[src/rtl/audio_stereo_in_if.sv]
// Consumer-side bus of the stereo PWM receiver: head sample pair, handshake and status flags.
interface audio_stereo_in_if;
  logic [15:0] stereo_pcm;
  logic        stereo_pcm_rdy;
  logic        stereo_pcm_ack;
  logic        fifo_full;
  logic        overrun;

  modport master (
    output stereo_pcm,
    output stereo_pcm_rdy,
    output fifo_full,
    output overrun,
    input  stereo_pcm_ack
  );

  modport slave (
    input  stereo_pcm,
    input  stereo_pcm_rdy,
    input  fifo_full,
    input  overrun,
    output stereo_pcm_ack
  );
endinterface

[src/rtl/audio_stereo_in.sv]
// Stereo 1-bit PWM receiver: per-frame high-cycle counting per channel, {left,right} pairs
// queued in a small FIFO drained through a valid/ack handshake.
module audio_stereo_in #(
  parameter int unsigned FRAME_LEN  = 255,
  parameter int unsigned FIFO_DEPTH = 4
) (
  input  logic               clk_audio,
  input  logic               aclr,
  input  logic               left_in,
  input  logic               right_in,
  audio_stereo_in_if.master  pcm
);
  localparam int unsigned CW   = (FRAME_LEN > 1) ? $clog2(FRAME_LEN) : 1;
  localparam int unsigned AW   = (FIFO_DEPTH > 1) ? $clog2(FIFO_DEPTH) : 1;
  localparam int unsigned CNTW = AW + 1;

  logic          l_q1, l_s, r_q1, r_s;
  logic [CW-1:0] frame_cnt;
  logic [7:0]    acc_l, acc_r;
  logic [7:0]    sample_l, sample_r;
  logic          frame_end;

  logic [15:0]     mem [FIFO_DEPTH];
  logic [AW-1:0]   rd_ptr, wr_ptr;
  logic [CNTW-1:0] count;
  logic            rdy, full, pop, push_ok;

  assign frame_end = (frame_cnt == CW'(FRAME_LEN - 1));
  assign sample_l  = acc_l + 8'(l_s);
  assign sample_r  = acc_r + 8'(r_s);

  assign rdy  = (count != '0);
  assign full = (count == CNTW'(FIFO_DEPTH));
  assign pop  = pcm.stereo_pcm_ack && rdy;
  // A pop on the same edge frees the slot, so a full FIFO can still take the frame-end pair.
  assign push_ok = frame_end && (!full || pop);

  always_ff @(posedge clk_audio) begin
    if (aclr) begin
      l_q1      <= 1'b0;
      l_s       <= 1'b0;
      r_q1      <= 1'b0;
      r_s       <= 1'b0;
      frame_cnt <= '0;
      acc_l     <= '0;
      acc_r     <= '0;
    end else begin
      l_q1 <= left_in;
      l_s  <= l_q1;
      r_q1 <= right_in;
      r_s  <= r_q1;
      if (frame_end) begin
        frame_cnt <= '0;
        acc_l     <= '0;
        acc_r     <= '0;
      end else begin
        frame_cnt <= frame_cnt + 1'b1;
        acc_l     <= sample_l;
        acc_r     <= sample_r;
      end
    end
  end

  always_ff @(posedge clk_audio) begin
    if (aclr) begin
      rd_ptr        <= '0;
      wr_ptr        <= '0;
      count         <= '0;
      pcm.overrun   <= 1'b0;
    end else begin
      if (pop)
        rd_ptr <= rd_ptr + 1'b1;
      if (push_ok)
        wr_ptr <= wr_ptr + 1'b1;
      if (push_ok && !pop)
        count <= count + 1'b1;
      else if (pop && !push_ok)
        count <= count - 1'b1;
      if (frame_end && !push_ok)
        pcm.overrun <= 1'b1;
    end
  end

  always_ff @(posedge clk_audio) begin
    if (!aclr && push_ok)
      mem[wr_ptr] <= {sample_l, sample_r};
  end

  always_comb begin
    pcm.stereo_pcm     = rdy ? mem[rd_ptr] : '0;
    pcm.stereo_pcm_rdy = rdy;
    pcm.fifo_full      = full;
  end
endmodule

[src/flat_wrapper.sv]
// flat-port wrapper written by rule: the top's interface ports become plain ports
module audio_stereo_in_flat 
#(
  parameter int unsigned FRAME_LEN  = 255,
  parameter int unsigned FIFO_DEPTH = 4
)
  (clk_audio, aclr, left_in, right_in, pcm_stereo_pcm, pcm_stereo_pcm_rdy, pcm_fifo_full, pcm_overrun, pcm_stereo_pcm_ack);
  audio_stereo_in_if pcm_i ();
  input  logic clk_audio;
  input  logic aclr;
  input  logic left_in;
  input  logic right_in;
  output wire logic [$bits(pcm_i.stereo_pcm)-1:0] pcm_stereo_pcm;
  output wire logic [$bits(pcm_i.stereo_pcm_rdy)-1:0] pcm_stereo_pcm_rdy;
  output wire logic [$bits(pcm_i.fifo_full)-1:0] pcm_fifo_full;
  output wire logic [$bits(pcm_i.overrun)-1:0] pcm_overrun;
  input wire logic [$bits(pcm_i.stereo_pcm_ack)-1:0] pcm_stereo_pcm_ack;
  assign pcm_stereo_pcm = pcm_i.stereo_pcm;
  assign pcm_stereo_pcm_rdy = pcm_i.stereo_pcm_rdy;
  assign pcm_fifo_full = pcm_i.fifo_full;
  assign pcm_overrun = pcm_i.overrun;
  assign pcm_i.stereo_pcm_ack = pcm_stereo_pcm_ack;
  audio_stereo_in #(.FRAME_LEN(FRAME_LEN), .FIFO_DEPTH(FIFO_DEPTH)) u_core (.clk_audio(clk_audio), .aclr(aclr), .left_in(left_in), .right_in(right_in), .pcm(pcm_i));
endmodule
[config.mk]
export PLATFORM = asap7
export DESIGN_NAME = audio_stereo_in_flat
export DESIGN_NICKNAME = d
export VERILOG_FILES = /design/src/rtl/audio_stereo_in_if.sv /design/src/rtl/audio_stereo_in.sv /design/src/flat_wrapper.sv
export SDC_FILE = /design/constraint.sdc
export NUM_CORES = 1
export LEC_CHECK = 0
export BUFFER_PORTS_ARGS = -buffer_cell BUFx2_ASAP7_75t_R
export CAP_MARGIN = 15
export CORE_ASPECT_RATIO = 1.4
export CORE_MARGIN = 2
export CORE_UTILIZATION = 46
export CORNER = BC
export CTS_CLUSTER_DIAMETER = 10
export DETAILED_ROUTE_END_ITERATION = 7
export PLACE_DENSITY_LB_ADDON = 0.25
export SYNTH_ARGS = -nofsm -noshare
export SYNTH_HDL_FRONTEND = slang
export SYNTH_SLANG_ARGS = --single-unit
[constraint.sdc]
# times in ps, capacitances in fF
create_clock -name clk_audio -period 460 [get_ports clk_audio]
set_clock_uncertainty 20 [all_clocks]
set_input_delay 92 -clock clk_audio [delete_from_list [all_inputs] [get_ports clk_audio]]
set_output_delay 92 -clock clk_audio [all_outputs]
set_load 5 [all_outputs]
* Yosys cells after proc, flatten, opt, wreduce, memory -nomap -nowiden
Memory sizes are Yosys's and may differ from the RTL's. A register that Yosys moved wholly into a read port is not among the register bits.
Cells that the tools add are included.
** Storage, ports and cells
- Input port bits :: 5
- Memories :: 1
- Register bits after elaboration :: 36
- Memory bits (read-only) :: 0
- Bits in latches :: 0
- Bits in writable memories :: 64
** Memory list
- u_core.mem :: depth 4, bits a word 16, read ports 1, clocked after memory_dff 1, wr ports 1, line audio_stereo_in.sv:23 : logic [15:0] mem [FIFO_DEPTH];
** Operators by class
- Mux-type cells :: 7
- Reduce and logical (&&, ||, !) cells :: 14
- Eq/ne operators :: 2
- Shift operators :: 0
- Bitwise operators :: 0
- Divide/modulo/power cells :: 0
- Multiply operators :: 0
- Add/sub/neg operators :: 7
- Order comparisons :: 0
** Operators with widths (number)
- $add 8x1->8 :: 2
- $mux 16 :: 1
- $add 8x1->8 const B :: 1
- $eq 8x8->1 const B :: 1
- $logic_and 1x1->1 :: 6
- $mux 3 :: 2
- $add 2x1->2 const B :: 2
- $logic_not 1->1 :: 4
- $mux 2 :: 2
- $add 3x1->3 const B :: 1
- $eq 3x3->1 const B :: 1
- $reduce_bool 3->1 :: 1
- $sub 3x1->3 const B :: 1
- $mux 1 :: 2
- $reduce_bool 2->1 :: 1
- $reduce_or 2->1 :: 1
- $logic_or 1x1->1 :: 1

* Longest topological paths before layout
Gate-level depths: netlist (run 1).
- Depth after elaboration :: 8
- Gate-level depth with buffers :: 7
- Depth with buffers taken out :: 5

* Worst setup path after synthesis (run 1)
No wires, ideal clock.
- Path type :: register to output
- Start point :: reg u_core.count[1]
- End point :: out pcm_stereo_pcm[10]
- Cell stages (with the launch flop) :: 5
- Setup slack :: 200.8 ps
- Data arrival time :: 147.2 ps
- Required time :: 348.0 ps
- Cells stage by stage :: DFFHQNx1 -> BUFx2 -> NAND3x1 -> BUFx2 -> OA21x2
** Between the ends
- Cells in the longest elaborated chain, start to end :: 2
** RTL lines
- start, declared :: line audio_stereo_in.sv:25 : logic [CNTW-1:0] count;
- start signal, assigned :: line audio_stereo_in.sv:76 : count <= count + 1'b1;
- start signal, assigned :: line audio_stereo_in.sv:78 : count <= count - 1'b1;
- $reduce_bool 3->1 :: line audio_stereo_in.sv:32 : assign rdy = (count != '0);
- net pcm_stereo_pcm_rdy :: line flat_wrapper.sv:14 : output wire logic [$bits(pcm_i.stereo_pcm_rdy)-1:0] pcm_stereo_pcm_rdy;
- $mux 16 :: line audio_stereo_in.sv:90 : pcm.stereo_pcm = rdy ? mem[rd_ptr] : '0;
- end, declared :: line flat_wrapper.sv:13 : output wire logic [$bits(pcm_i.stereo_pcm)-1:0] pcm_stereo_pcm;
The timed path passes the listed nets, and every way through them passes these cells.

==> impl_metrics.sql, run 1 <==
INSERT INTO impl_metrics (metric_group, metric, value, unit) VALUES
('sta', 'final_critical_path_time_including_i_o_delays_and_setup', '376', 'ps'),
('sta', 'final_layout_setup_total_negative_slack', '0', 'ps'),
('detailed_routing', 'drt_iter0_markers', '51', ''),
('critical_path', 'startpoint_type', 'flip-flop', ''),
('critical_path', 'slowest_stage', 'DFFHQNx2_ASAP7_75t_R', ''),
('cells_and_area', 'drive_above_1_share', '0.426', ''),
('clock_tree', 'numCtsBuffers', '9', ''),
('detailed_routing', 'detailroute.wirelength.m3', '538', 'um'),
('clock_tree', 'cts.sink_count', '102', ''),
('floorplan', 'die_w', '14.2', 'um'),
('synthesis', 'yosysUniqueCellTypes', '27', ''),
('sta', 'fin_crit_sh', '0.818', ''),
('sta', 'holdWs', '13.9', 'ps'),
('cells_and_area', 'stdcell_count', '616', ''),
('critical_path', 'crit_fanout', '34', ''),
('cells_and_area', 'nNetsFinal', '512', ''),
('placed_design', 'hpwl', '707', 'um'),
('clock_tree', 'cts_post_setup_buffers_inserted', '0', ''),
('clock_tree', 'insertion_delay', '50', 'ps'),
('global_routing', 'grt_first_pass_wirelength', '1720', 'um'),
('critical_path', 'rr_endpoint', 'u_core.mem[0][8]', ''),
('detailed_routing', 'routed_wl', '1050', 'um'),
('synthesis', 'synth_top_cell_by_area', 'DFFHQNx1_ASAP7_75t_R', ''),
('synthesis', 'synthTopCellsByCount', 'NAND2x1_ASAP7_75t_R (105), DFFHQNx1_ASAP7_75t_R (102), OA21x2_ASAP7_75t_R (82)', ''),
('placed_design', 'i_o_buffers', '23', ''),
('critical_path', 'reg2regPathDepth', '6', ''),
('synthesis', 'netlist_area', '66.9', 'um2'),
('clock_tree', 'htree_num_levels', '3', ''),
('sta', 'setup_viol', '0', ''),
('floorplan', 'core_region_area', '142', 'um2'),
('synthesis', 'yosysMostFrequentCell', 'NAND2x1_ASAP7_75t_R', ''),
('placed_design', 'gpl.final_weighted_congestion', '0.533', ''),
('detailed_routing', 'num_vias', '3961', ''),
('detailed_routing', 'm4RoutedLength', '53', 'um'),
('synthesis', 'post-synth-top-area-fraction', '0.444', ''),
('flow_run', 'drv_cap', '0', ''),
('worst_hold_path', 'min_path_type', 'reg2reg', ''),
('synthesis', 'synthFlopType', 'DFFHQNx1_ASAP7_75t_R', ''),
('detailed_routing', 'vias_per_cell', '6.43', ''),
('clock_tree', 'post_cts.resized_instances', '0', ''),
('global_routing', 'grt_overflow', '0', ''),
('synthesis', 'synth-seq-area-share', '0.444', ''),
('critical_path', 'worst_ep_required_time', '348', 'ps'),
('synthesis', 'netlist_instances', '501', ''),
('synthesis', 'yosys_warnings', '1', ''),
('clock_tree', 'tritoncts', 'done', ''),
('detailed_routing', 'route.detailed.wl_per_inst', '1.70', 'um'),
('critical_path', 'timing.setup.critical_path_class', 'reg2out', ''),
('sta', 'rsz0062_at_grt', 'false', ''),
('clock_tree', 'clock_tree.buffer_depth', '2', ''),
('placed_design', 'placed_cells', '600', ''),
('critical_path', 'cp_num_cells', '5', ''),
('synthesis', 'synth-async-reset-ratio', '0', ''),
('run_status', 'outcome', 'completed', ''),
('cells_and_area', 'antenna-diode-count', '0', ''),
('global_routing', 'grt_start_max_net_pins', '35', ''),
('sta', 'report.final.slew_viol_count', '0', ''),
('power', 'irDropWorstVdd', '0.00300', 'V'),
('sta', 'tightest_slew', '126', 'ps'),
('detailed_routing', 'dr.pass1.iters', '2', ''),
('sta', 'fmax', '2.66', 'GHz'),
('clock_tree', 'ctsRootBufferMaster', 'BUFx4_ASAP7_75t_R', ''),
('critical_path', 'worstSetupEndpointType', 'output pin', ''),
('global_routing', 'grt_pass1_vias', '3703', ''),
('synthesis', 'synth_fp_nets', '506', ''),
('global_routing', 'globalRouteTotalUtil', '0.0502', ''),
('power', 'cellPowerDensity', '8510', 'nW/um2'),
('clock_tree', 'clk_pin_slew_worst_paths', '23', 'ps'),
('critical_path', 'crit_chain', 'BUFx6f, NAND2x1, OA211x2, OA21x2, BUFx2', ''),
('floorplan', 'starting_density_of_the_core', '0.472', ''),
('floorplan', 'rows', '52', '');
[stage by stage]
step	util	instance area (um2)	power, W	worst slack [ps]
CTS	0.505	71.5	0.000612	82.6
global route	0.505	71.5	0.000624	73.3
global placement	0.490	69.4	0.000398	140
finish	0.505	71.5	0.000609	83.9
floorplan	-	66.9	0.000395	201
detailed placement	0.490	69.4	0.000399	139
[worst min path at each step]
stage	start	cells past startpoint	slack (ps)	end
final	u_core.r_q1	1	14	u_core.r_s
after global routing	u_core.r_q1	1	15	u_core.r_s
after CTS	u_core.l_q1	1	14	u_core.l_s
after detailed placement	u_core.l_q1	1	14	u_core.l_s
after global placement	u_core.l_q1	1	13	u_core.l_s
after floorplan	u_core.l_q1	1	13	u_core.l_s
[routing by layer]
layer,GRT usage,vias to the layer above,share of wire
M7,0,-,0
M1,-,1670,-
M6,0,0,0
M2,0.109,2151,0.41
M3,0.104,114,0.51
M5,0.0151,0,0.022
M4,0.0148,26,0.050
[registers in the layout (all words and copies together), names as in the netlist, 2 cells and up, named ones only]
register,cells
u_core.acc_l,8
u_core.acc_r,8
u_core.count,3
u_core.frame_cnt,8
u_core.mem,64
u_core.rd_ptr,2
u_core.wr_ptr,2
[worst reg2reg max path, stage delays in order, from the launching register on]
cell,delay (ps)
DFFHQNx1_ASAP7_75t_R,54
INVx2_ASAP7_75t_R,7
OR5x1_ASAP7_75t_R,57
OR5x1_ASAP7_75t_R,80
BUFx3_ASAP7_75t_R,45
NAND2x1_ASAP7_75t_R,15
OA21x2_ASAP7_75t_R,17
[where the power goes]
part	leakage [nW]	switching, W	internal [W]	total, W
Sequential	15.9	0.0000112	0.000336	0.000347
Clock	1.78	0.000107	0.000114	0.000222
Combinational	26.7	0.0000145	0.0000256	0.0000401
[area by class of cell]
type,count,area [um2],share of cell area
Clock inverter,1,0.0729,0.00102
Sequential cell,102,29.8,0.416
Clock buffer,15,2.04,0.0285
Tap cell,104,3.03,0.0424
Timing Repair Buffer,26,2.00,0.0279
Inverter,39,1.72,0.0240
Multi-Input combinational cell,329,32.9,0.460
[kinds of logic (layout without fill, tap and decap cells)]
| family | Yosys count | count (layout) | synth area share |
|---|---|---|---|
| simple gates | 184 | 184 | 0.248 |
| compound gates | 130 | 130 | 0.208 |
| flops | 102 | 102 | 0.444 |
| buf+inv | 70 | 81 | 0.0638 |
| xor+xnor | 15 | 15 | 0.0359 |
[cell usage in the layout, fill, tap and decap left out, types with 5 or more instances in the layout]
cell type,netlist,routed
XOR2x2_ASAP7_75t_R,14,14
BUFx2_ASAP7_75t_R,23,24
DFFHQNx1_ASAP7_75t_R,102,101
OA21x2_ASAP7_75t_R,82,82
OA211x2_ASAP7_75t_R,36,36
INVx1_ASAP7_75t_R,38,38
OR3x1_ASAP7_75t_R,11,11
NOR2x1_ASAP7_75t_R,7,7
OR4x1_ASAP7_75t_R,5,5
BUFx4_ASAP7_75t_R,0,9
AND2x2_ASAP7_75t_R,29,29
OR2x2_ASAP7_75t_R,5,5
OAI21x1_ASAP7_75t_R,8,8
AND3x1_ASAP7_75t_R,10,10
NAND2x1_ASAP7_75t_R,105,105
Note: power is estimated with default switching activity, not from simulation.
==> run 2, diff against run 1 <==
Clock period 460 ps to 321 ps, I/O delays scaled along.
==> impl_metrics.sql, run 2 (same netlist as run 1, synthesis figures left out) <==
INSERT INTO impl_metrics (metric_group, metric, value, unit) VALUES
('cells_and_area', 'layout.cell_area.non_filler', '73.3', 'um2'),
('power', 'cellPowerDensity', '12200', 'nW/um2'),
('sta', 'fmax', '3.34', 'GHz'),
('floorplan', 'core_region_area', '142', 'um2'),
('sta', 'number_of_hold_violations_in_the_final_report', '0', ''),
('power', 'irDropWorstVdd', '0.00490', 'V'),
('sta', 'final_critical_path_time_including_i_o_delays_and_setup', '299', 'ps'),
('placed_design', 'i_o_buffers', '23', ''),
('detailed_routing', 'routed_wl', '1060', 'um'),
('sta', 'setup_viol', '0', ''),
('cells_and_area', 'drive_above_1_share', '0.442', ''),
('clock_tree', 'insertion_delay', '49', 'ps'),
('cells_and_area', 'largest_register_ffs', '64', ''),
('floorplan', 'rows', '52', ''),
('worst_hold_path', 'min_path_type', 'in2reg', ''),
('detailed_routing', 'route.detailed.wl_per_inst', '1.69', 'um'),
('global_routing', 'globalRouteTotalUtil', '0.0516', ''),
('critical_path', 'critical-path-max-stage-delay', '58', 'ps'),
('floorplan', 'dieHeight', '18.3', 'um'),
('run_status', 'outcome', 'completed', ''),
('critical_path', 'cp_num_cells', '5', ''),
('cells_and_area', 'final.fill_count', '718', ''),
('flow_run', 'drv_cap', '0', ''),
('cells_and_area', 'area_delta_synth_final', '9.50', '%'),
('sta', 'report.final.slew_viol_count', '0', ''),
('global_routing', 'grt_pass1_vias', '3743', ''),
('sta', 'final_layout_setup_total_negative_slack', '0', 'ps'),
('clock_tree', 'clk_pin_slew_worst_paths', '23', 'ps'),
('clock_tree', 'cts.sink_count', '102', ''),
('cells_and_area', 'nNetsFinal', '525', ''),
('placed_design', 'dpl_worst_slack', '53.6', 'ps'),
('floorplan', 'die_w', '14.2', 'um'),
('cells_and_area', 'antenna-diode-count', '0', ''),
('critical_path', 'worstSetupEndpoint', 'pcm_stereo_pcm[13]', ''),
('detailed_routing', 'detail-route-antenna-nets', '0', ''),
('critical_path', 'crit_chain', 'BUFx6f, NAND2x1, OA211x2, OA21x2, BUFx2', ''),
('clock_tree', 'htree_num_levels', '3', ''),
('detailed_routing', 'vias_per_cell', '6.44', ''),
('detailed_routing', 'num_vias', '4052', ''),
('global_routing', 'grt_first_pass_wirelength', '1770', 'um'),
('clock_tree', 'clock_tree.buffer_depth', '2', ''),
('critical_path', 'worstSetupEndpointType', 'output pin', ''),
('critical_path', 'crit-reg2reg-launch', 'u_core.frame_cnt[0]', ''),
('global_routing', 'grt_overflow', '0', ''),
('critical_path', 'regToRegSetupSlack', '68', 'ps'),
('power', 'fin_total_pwr', '0.000891', 'W'),
('critical_path', 'crit_fanout', '25', ''),
('global_routing', 'grt_start_max_net_pins', '33', ''),
('power', 'cellLeakagePower', '46.9', 'nW'),
('cells_and_area', 'layout_commonest_cell', 'NAND2x1_ASAP7_75t_R', ''),
('clock_tree', 'ctsRootBufferMaster', 'BUFx4_ASAP7_75t_R', ''),
('critical_path', 'startpoint_type', 'flip-flop', ''),
('floorplan', 'starting_density_of_the_core', '0.472', ''),
('critical_path', 'slowest_stage', 'DFFHQNx2_ASAP7_75t_R', ''),
('critical_path', 'cp_top_family', 'flip-flops', ''),
('detailed_routing', 'drc', '0', ''),
('sta', 'worst_slack_setup_final', '21.8', 'ps'),
('clock_tree', 'numCtsBuffers', '9', ''),
('critical_path', 'rr_endpoint', 'u_core.mem[3][5]', ''),
('cells_and_area', 'largest_register', 'u_core.mem', ''),
('critical_path', 'timing.setup.critical_path_class', 'reg2out', ''),
('clock_tree', 'tritoncts', 'done', ''),
('critical_path', 'cp_num_buf_inv', '2', ''),
('sta', 'fin_crit_sh', '0.932', ''),
('sta', 'tightest_slew', '116', 'ps'),
('sta', 'rsz0062_at_grt', 'false', ''),
('placed_design', 'hpwl', '723', 'um'),
('clock_tree', 'cts_hold_buffers', '0', ''),
('cells_and_area', 'most_frequent_cells_in_the_layout', 'NAND2x1_ASAP7_75t_R (105), DFFHQNx1_ASAP7_75t_R (101), OA21x2_ASAP7_75t_R (82)', ''),
('sta', 'max-slew-margin-rel', '0.637', ''),
('critical_path', 'worst_ep_required_time', '237', 'ps'),
('placed_design', 'gpl.final_weighted_congestion', '0.548', ''),
('critical_path', 'worst_ep_arrival_time', '215', 'ps'),
('critical_path', 'reg2regPathDepth', '5', ''),
('placed_design', 'place_area', '70.2', 'um2'),
('detailed_routing', 'drt_iter0_markers', '123', ''),
('detailed_routing', 'dr.pass1.iters', '3', ''),
('floorplan', 'die_area', '259', 'um2'),
('floorplan', 'design.portCount', '24', '');
-- run 2: cell types whose count changed in the layout (fill, tap and decap cells not counted), sizes merged --
cell | before | now
BUF | 41 | 51
INV | 40 | 42
CKINVDC | 0 | 1
-- run 2: repair_timing --
item                                   4_1_cts  5_1_grt
setup buffers                                0        6
setup endpoints to repair                    4        4
resized for setup                            1        0
cloned                                       0        0
endpoints found under the hold margin        0        0
-- run 2: per-layer routing --
metal / track usage / routed length, um / part of all wire
M7: 0 / 0 / 0
M6: 0 / 0 / 0
M5: 0.0155 / 24 / 0.023
M4: 0.0139 / 66 / 0.062
M3: 0.104 / 547 / 0.52
M2: 0.117 / 424 / 0.40
-- run 2: how the worst min path moves through the flow --
stage	start	endpoint	slack, ps	cells after the start
final	left_in	u_core.l_q1	4	2
after global routing	left_in	u_core.l_q1	1	2
after CTS	left_in	u_core.l_q1	2	2
after detailed placement	u_core.r_q1	u_core.r_s	14	1
after global placement	u_core.r_q1	u_core.r_s	14	1
after floorplan	u_core.l_q1	u_core.l_s	13	1
-- run 2: final cells by class --
| cell class | count | area (um2) | share of cell area |
|---|---|---|---|
| sequential | 102 | 29.8 | 0.406 |
| timing repair buffer | 39 | 3.25 | 0.0444 |
| clock buffer | 12 | 1.91 | 0.0261 |
| multi-input combinational | 329 | 33.1 | 0.451 |
| clock inverter | 4 | 0.569 | 0.00776 |
| inverter | 39 | 1.72 | 0.0235 |
| tap | 104 | 3.03 | 0.0414 |
-- run 2: worst reg2reg max path, delay by kind of cell (launching register included) --
kind | cells | stage delay (ps)
simple gates | 3 | 146
flops | 1 | 54
compound gates | 1 | 18
buf+inv | 1 | 7
-- run 2: power by group --
group	internal [W]	total (W)	switching, W
logic	0.0000370	0.0000575	0.0000204
clock network	0.000166	0.000337	0.000170
registers	0.000481	0.000497	0.0000162
total	0.000684	0.000891	0.000207
-- run 2: per-stage QoR --
step | hold WS (ps) | util | std cells
detailed placement | 13.8 | 0.495 | 607
global placement | 13.6 | 0.495 | 607
global route | 1.11 | 0.517 | 629
floorplan | 12.8 | - | 501
finish | 3.57 | 0.517 | 629
CTS | 2.21 | 0.513 | 623
==> run 3, diff against run 2 <==
Settings changed: RECOVER_POWER from default to 100.
==> impl_metrics.sql, run 3 (same netlist as run 1, synthesis figures left out) <==
INSERT INTO impl_metrics (metric_group, metric, value, unit) VALUES
('clock_tree', 'clk_pin_slew_worst_paths', '23', 'ps'),
('critical_path', 'rr_endpoint', 'u_core.mem[3][5]', ''),
('clock_tree', 'cts.sink_count', '102', ''),
('critical_path', 'slowest_stage', 'DFFHQNx2_ASAP7_75t_R', ''),
('power', 'irDropWorstVdd', '0.00491', 'V'),
('power', 'p_switching', '0.000208', 'W'),
('cells_and_area', 'most_frequent_cells_in_the_layout', 'NAND2x1_ASAP7_75t_R (105), DFFHQNx1_ASAP7_75t_R (101), OA21x2_ASAP7_75t_R (82)', ''),
('sta', 'final_layout_setup_total_negative_slack', '0', 'ps'),
('floorplan', 'rows', '52', ''),
('clock_tree', 'numCtsBuffers', '9', ''),
('floorplan', 'design.portCount', '24', ''),
('power', 'power.internal', '0.000684', 'W'),
('critical_path', 'worstSetupEndpointType', 'output pin', ''),
('detailed_routing', 'detail-route-antenna-nets', '0', ''),
('critical_path', 'crit_chain', 'BUFx4f, NAND2x1, OA211x2, OA21x2, BUFx2', ''),
('cells_and_area', 'drive_above_1_share', '0.438', ''),
('power', 'cellLeakagePower', '46.0', 'nW'),
('cells_and_area', 'layout.cell_area.non_filler', '73.0', 'um2'),
('power', 'power.switching_fraction', '0.233', ''),
('power', 'cellPowerDensity', '12200', 'nW/um2'),
('sta', 'max-slew-margin-rel', '0.306', ''),
('floorplan', 'dieHeight', '18.3', 'um'),
('floorplan', 'starting_density_of_the_core', '0.472', ''),
('sta', 'fmax', '3.26', 'GHz'),
('cells_and_area', 'nNetsFinal', '525', ''),
('sta', 'setup_viol', '0', ''),
('placed_design', 'i_o_buffers', '23', ''),
('floorplan', 'die_area', '259', 'um2'),
('critical_path', 'worstSetupEndpoint', 'pcm_stereo_pcm[11]', ''),
('detailed_routing', 'm4RoutedLength', '65', 'um'),
('sta', 'rsz0062_at_grt', 'false', ''),
('cells_and_area', 'area_delta_synth_final', '9.08', '%'),
('critical_path', 'regToRegSetupSlack', '27', 'ps'),
('clock_tree', 'cts_hold_buffers', '0', ''),
('detailed_routing', 'num_vias', '4057', ''),
('clock_tree', 'clock_tree.buffer_depth', '2', ''),
('placed_design', 'hpwl', '723', 'um'),
('clock_tree', 'htree_num_levels', '3', ''),
('cells_and_area', 'largest_register', 'u_core.mem', ''),
('detailed_routing', 'drc', '0', ''),
('floorplan', 'die_w', '14.2', 'um'),
('global_routing', 'grt_start_max_net_pins', '33', ''),
('power', 'register_share_of_total_power', '0.557', ''),
('critical_path', 'worst_ep_arrival_time', '222', 'ps'),
('detailed_routing', 'detailroute.wirelength.m3', '548', 'um'),
('power', 'power.share.combinational', '0.064', ''),
('sta', 'tightest_slew', '222', 'ps'),
('detailed_routing', 'routed_wl', '1070', 'um'),
('global_routing', 'grt_overflow', '0', ''),
('sta', 'report.final.slew_viol_count', '0', ''),
('cells_and_area', 'antenna-diode-count', '0', ''),
('sta', 'number_of_hold_violations_in_the_final_report', '0', ''),
('critical_path', 'worst_ep_required_time', '237', 'ps'),
('clock_tree', 'insertion_delay', '49', 'ps'),
('sta', 'holdWs', '3.51', 'ps'),
('detailed_routing', 'drt_iter0_markers', '106', ''),
('global_routing', 'grt_first_pass_wirelength', '1770', 'um'),
('cells_and_area', 'largest_register_ffs', '64', ''),
('detailed_routing', 'vias_per_cell', '6.45', ''),
('sta', 'final_critical_path_time_including_i_o_delays_and_setup', '307', 'ps'),
('clock_tree', 'tritoncts', 'done', ''),
('sta', 'fin_crit_sh', '0.955', ''),
('detailed_routing', 'route.detailed.wl_per_inst', '1.69', 'um'),
('placed_design', 'place_area', '70.2', 'um2'),
('clock_tree', 'ctsRootBufferMaster', 'BUFx4_ASAP7_75t_R', ''),
('detailed_routing', 'dr.pass1.iters', '3', ''),
('power', 'clockPowerShare', '0.378', ''),
('critical_path', 'crit-reg2reg-launch', 'u_core.frame_cnt[0]', ''),
('global_routing', 'globalRouteTotalUtil', '0.0516', ''),
('run_status', 'outcome', 'completed', ''),
('flow_run', 'drv_cap', '0', ''),
('floorplan', 'core_region_area', '142', 'um2'),
('critical_path', 'reg2regPathDepth', '5', ''),
('global_routing', 'grt_pass1_vias', '3743', ''),
('critical_path', 'timing.setup.critical_path_class', 'reg2out', ''),
('detailed_routing', 'routedLengthm2', '427', 'um'),
('worst_hold_path', 'min_path_type', 'in2reg', ''),
('placed_design', 'gpl.final_weighted_congestion', '0.548', ''),
('critical_path', 'crit_fanout', '25', ''),
('critical_path', 'startpoint_type', 'flip-flop', ''),
('critical_path', 'critical-path-max-stage-delay', '58', 'ps'),
('cells_and_area', 'layout_commonest_cell', 'NAND2x1_ASAP7_75t_R', '');
run 3: changes by cell type in the layout (fill, tap and decap cells not counted):
cell,previous run,this run
BUFx2_ASAP7_75t_R,23,30
BUFx6f_ASAP7_75t_R,3,0
OR4x1_ASAP7_75t_R,5,7
BUFx4f_ASAP7_75t_R,1,2
BUFx3_ASAP7_75t_R,13,8
OR4x2_ASAP7_75t_R,4,2
run 3: repair_timing:
item                       4_1_cts  5_1_grt
gates resized for setup          1        0
setup endpoints to repair        4        4
setup buffers                    0        6
run 3: per-stage QoR:
step | utilization | std cells | total power [W] | worst slack (ps)
after floorplan | - | 501 | 0.000566 | 89.6
final | 0.515 | 629 | 0.000892 | 14.4
after global placement | 0.495 | 607 | 0.000571 | 54.7
after global routing | 0.515 | 629 | 0.000912 | 6.87
after detailed placement | 0.495 | 607 | 0.000572 | 53.6
after CTS | 0.513 | 623 | 0.000896 | 8.38
run 3: final cells by class:
| class | count | area [um2] |
|---|---|---|
| Tap cell | 104 | 3.03 |
| Multi-Input combinational cell | 329 | 33.0 |
| Clock buffer | 12 | 1.91 |
| Sequential cell | 102 | 29.8 |
| Fill cell | 729 | 68.8 |
| Inverter | 39 | 1.72 |
| Timing Repair Buffer | 39 | 3.00 |
| Clock inverter | 4 | 0.569 |
run 3: worst min path at each step:
stage,end,start,cells after the start
2_1_floorplan,u_core.l_s,u_core.l_q1,1
4_1_cts,u_core.l_q1,left_in,2
3_3_place_gp,u_core.r_s,u_core.r_q1,1
6_report,u_core.l_q1,left_in,2
5_1_grt,u_core.l_q1,left_in,2
3_5_place_dp,u_core.r_s,u_core.r_q1,1
run 3: metal layers:
layer	up-vias	GRT usage	share of wire
M3	121	0.104	0.51
M4	21	0.0139	0.061
M6	0	0	0
M2	2220	0.117	0.40
M7	-	0	0
M1	1695	-	-
M5	0	0.0155	0.023
run 3: worst max-delay path, delay by kind of cell, from the launching register on:
family | cells | cell delay, ps
flip-flops | 1 | 58
AND/OR/NAND/NOR | 1 | 9
AO/OA/AOI/OAI | 2 | 44
buffers and inverters | 2 | 50
run 3: power groups by stage:
| stage | Sequential, W | Combinational (W) | Clock [W] |
|---|---|---|---|
| floorplan | 0.000513 | 0.0000533 | 0 |
| global placement | 0.000514 | 0.0000567 | 0 |
| detailed placement | 0.000514 | 0.0000574 | 0 |
| CTS | 0.000497 | 0.0000577 | 0.000341 |
| global route | 0.000498 | 0.0000604 | 0.000353 |
| finish | 0.000497 | 0.0000574 | 0.000337 |
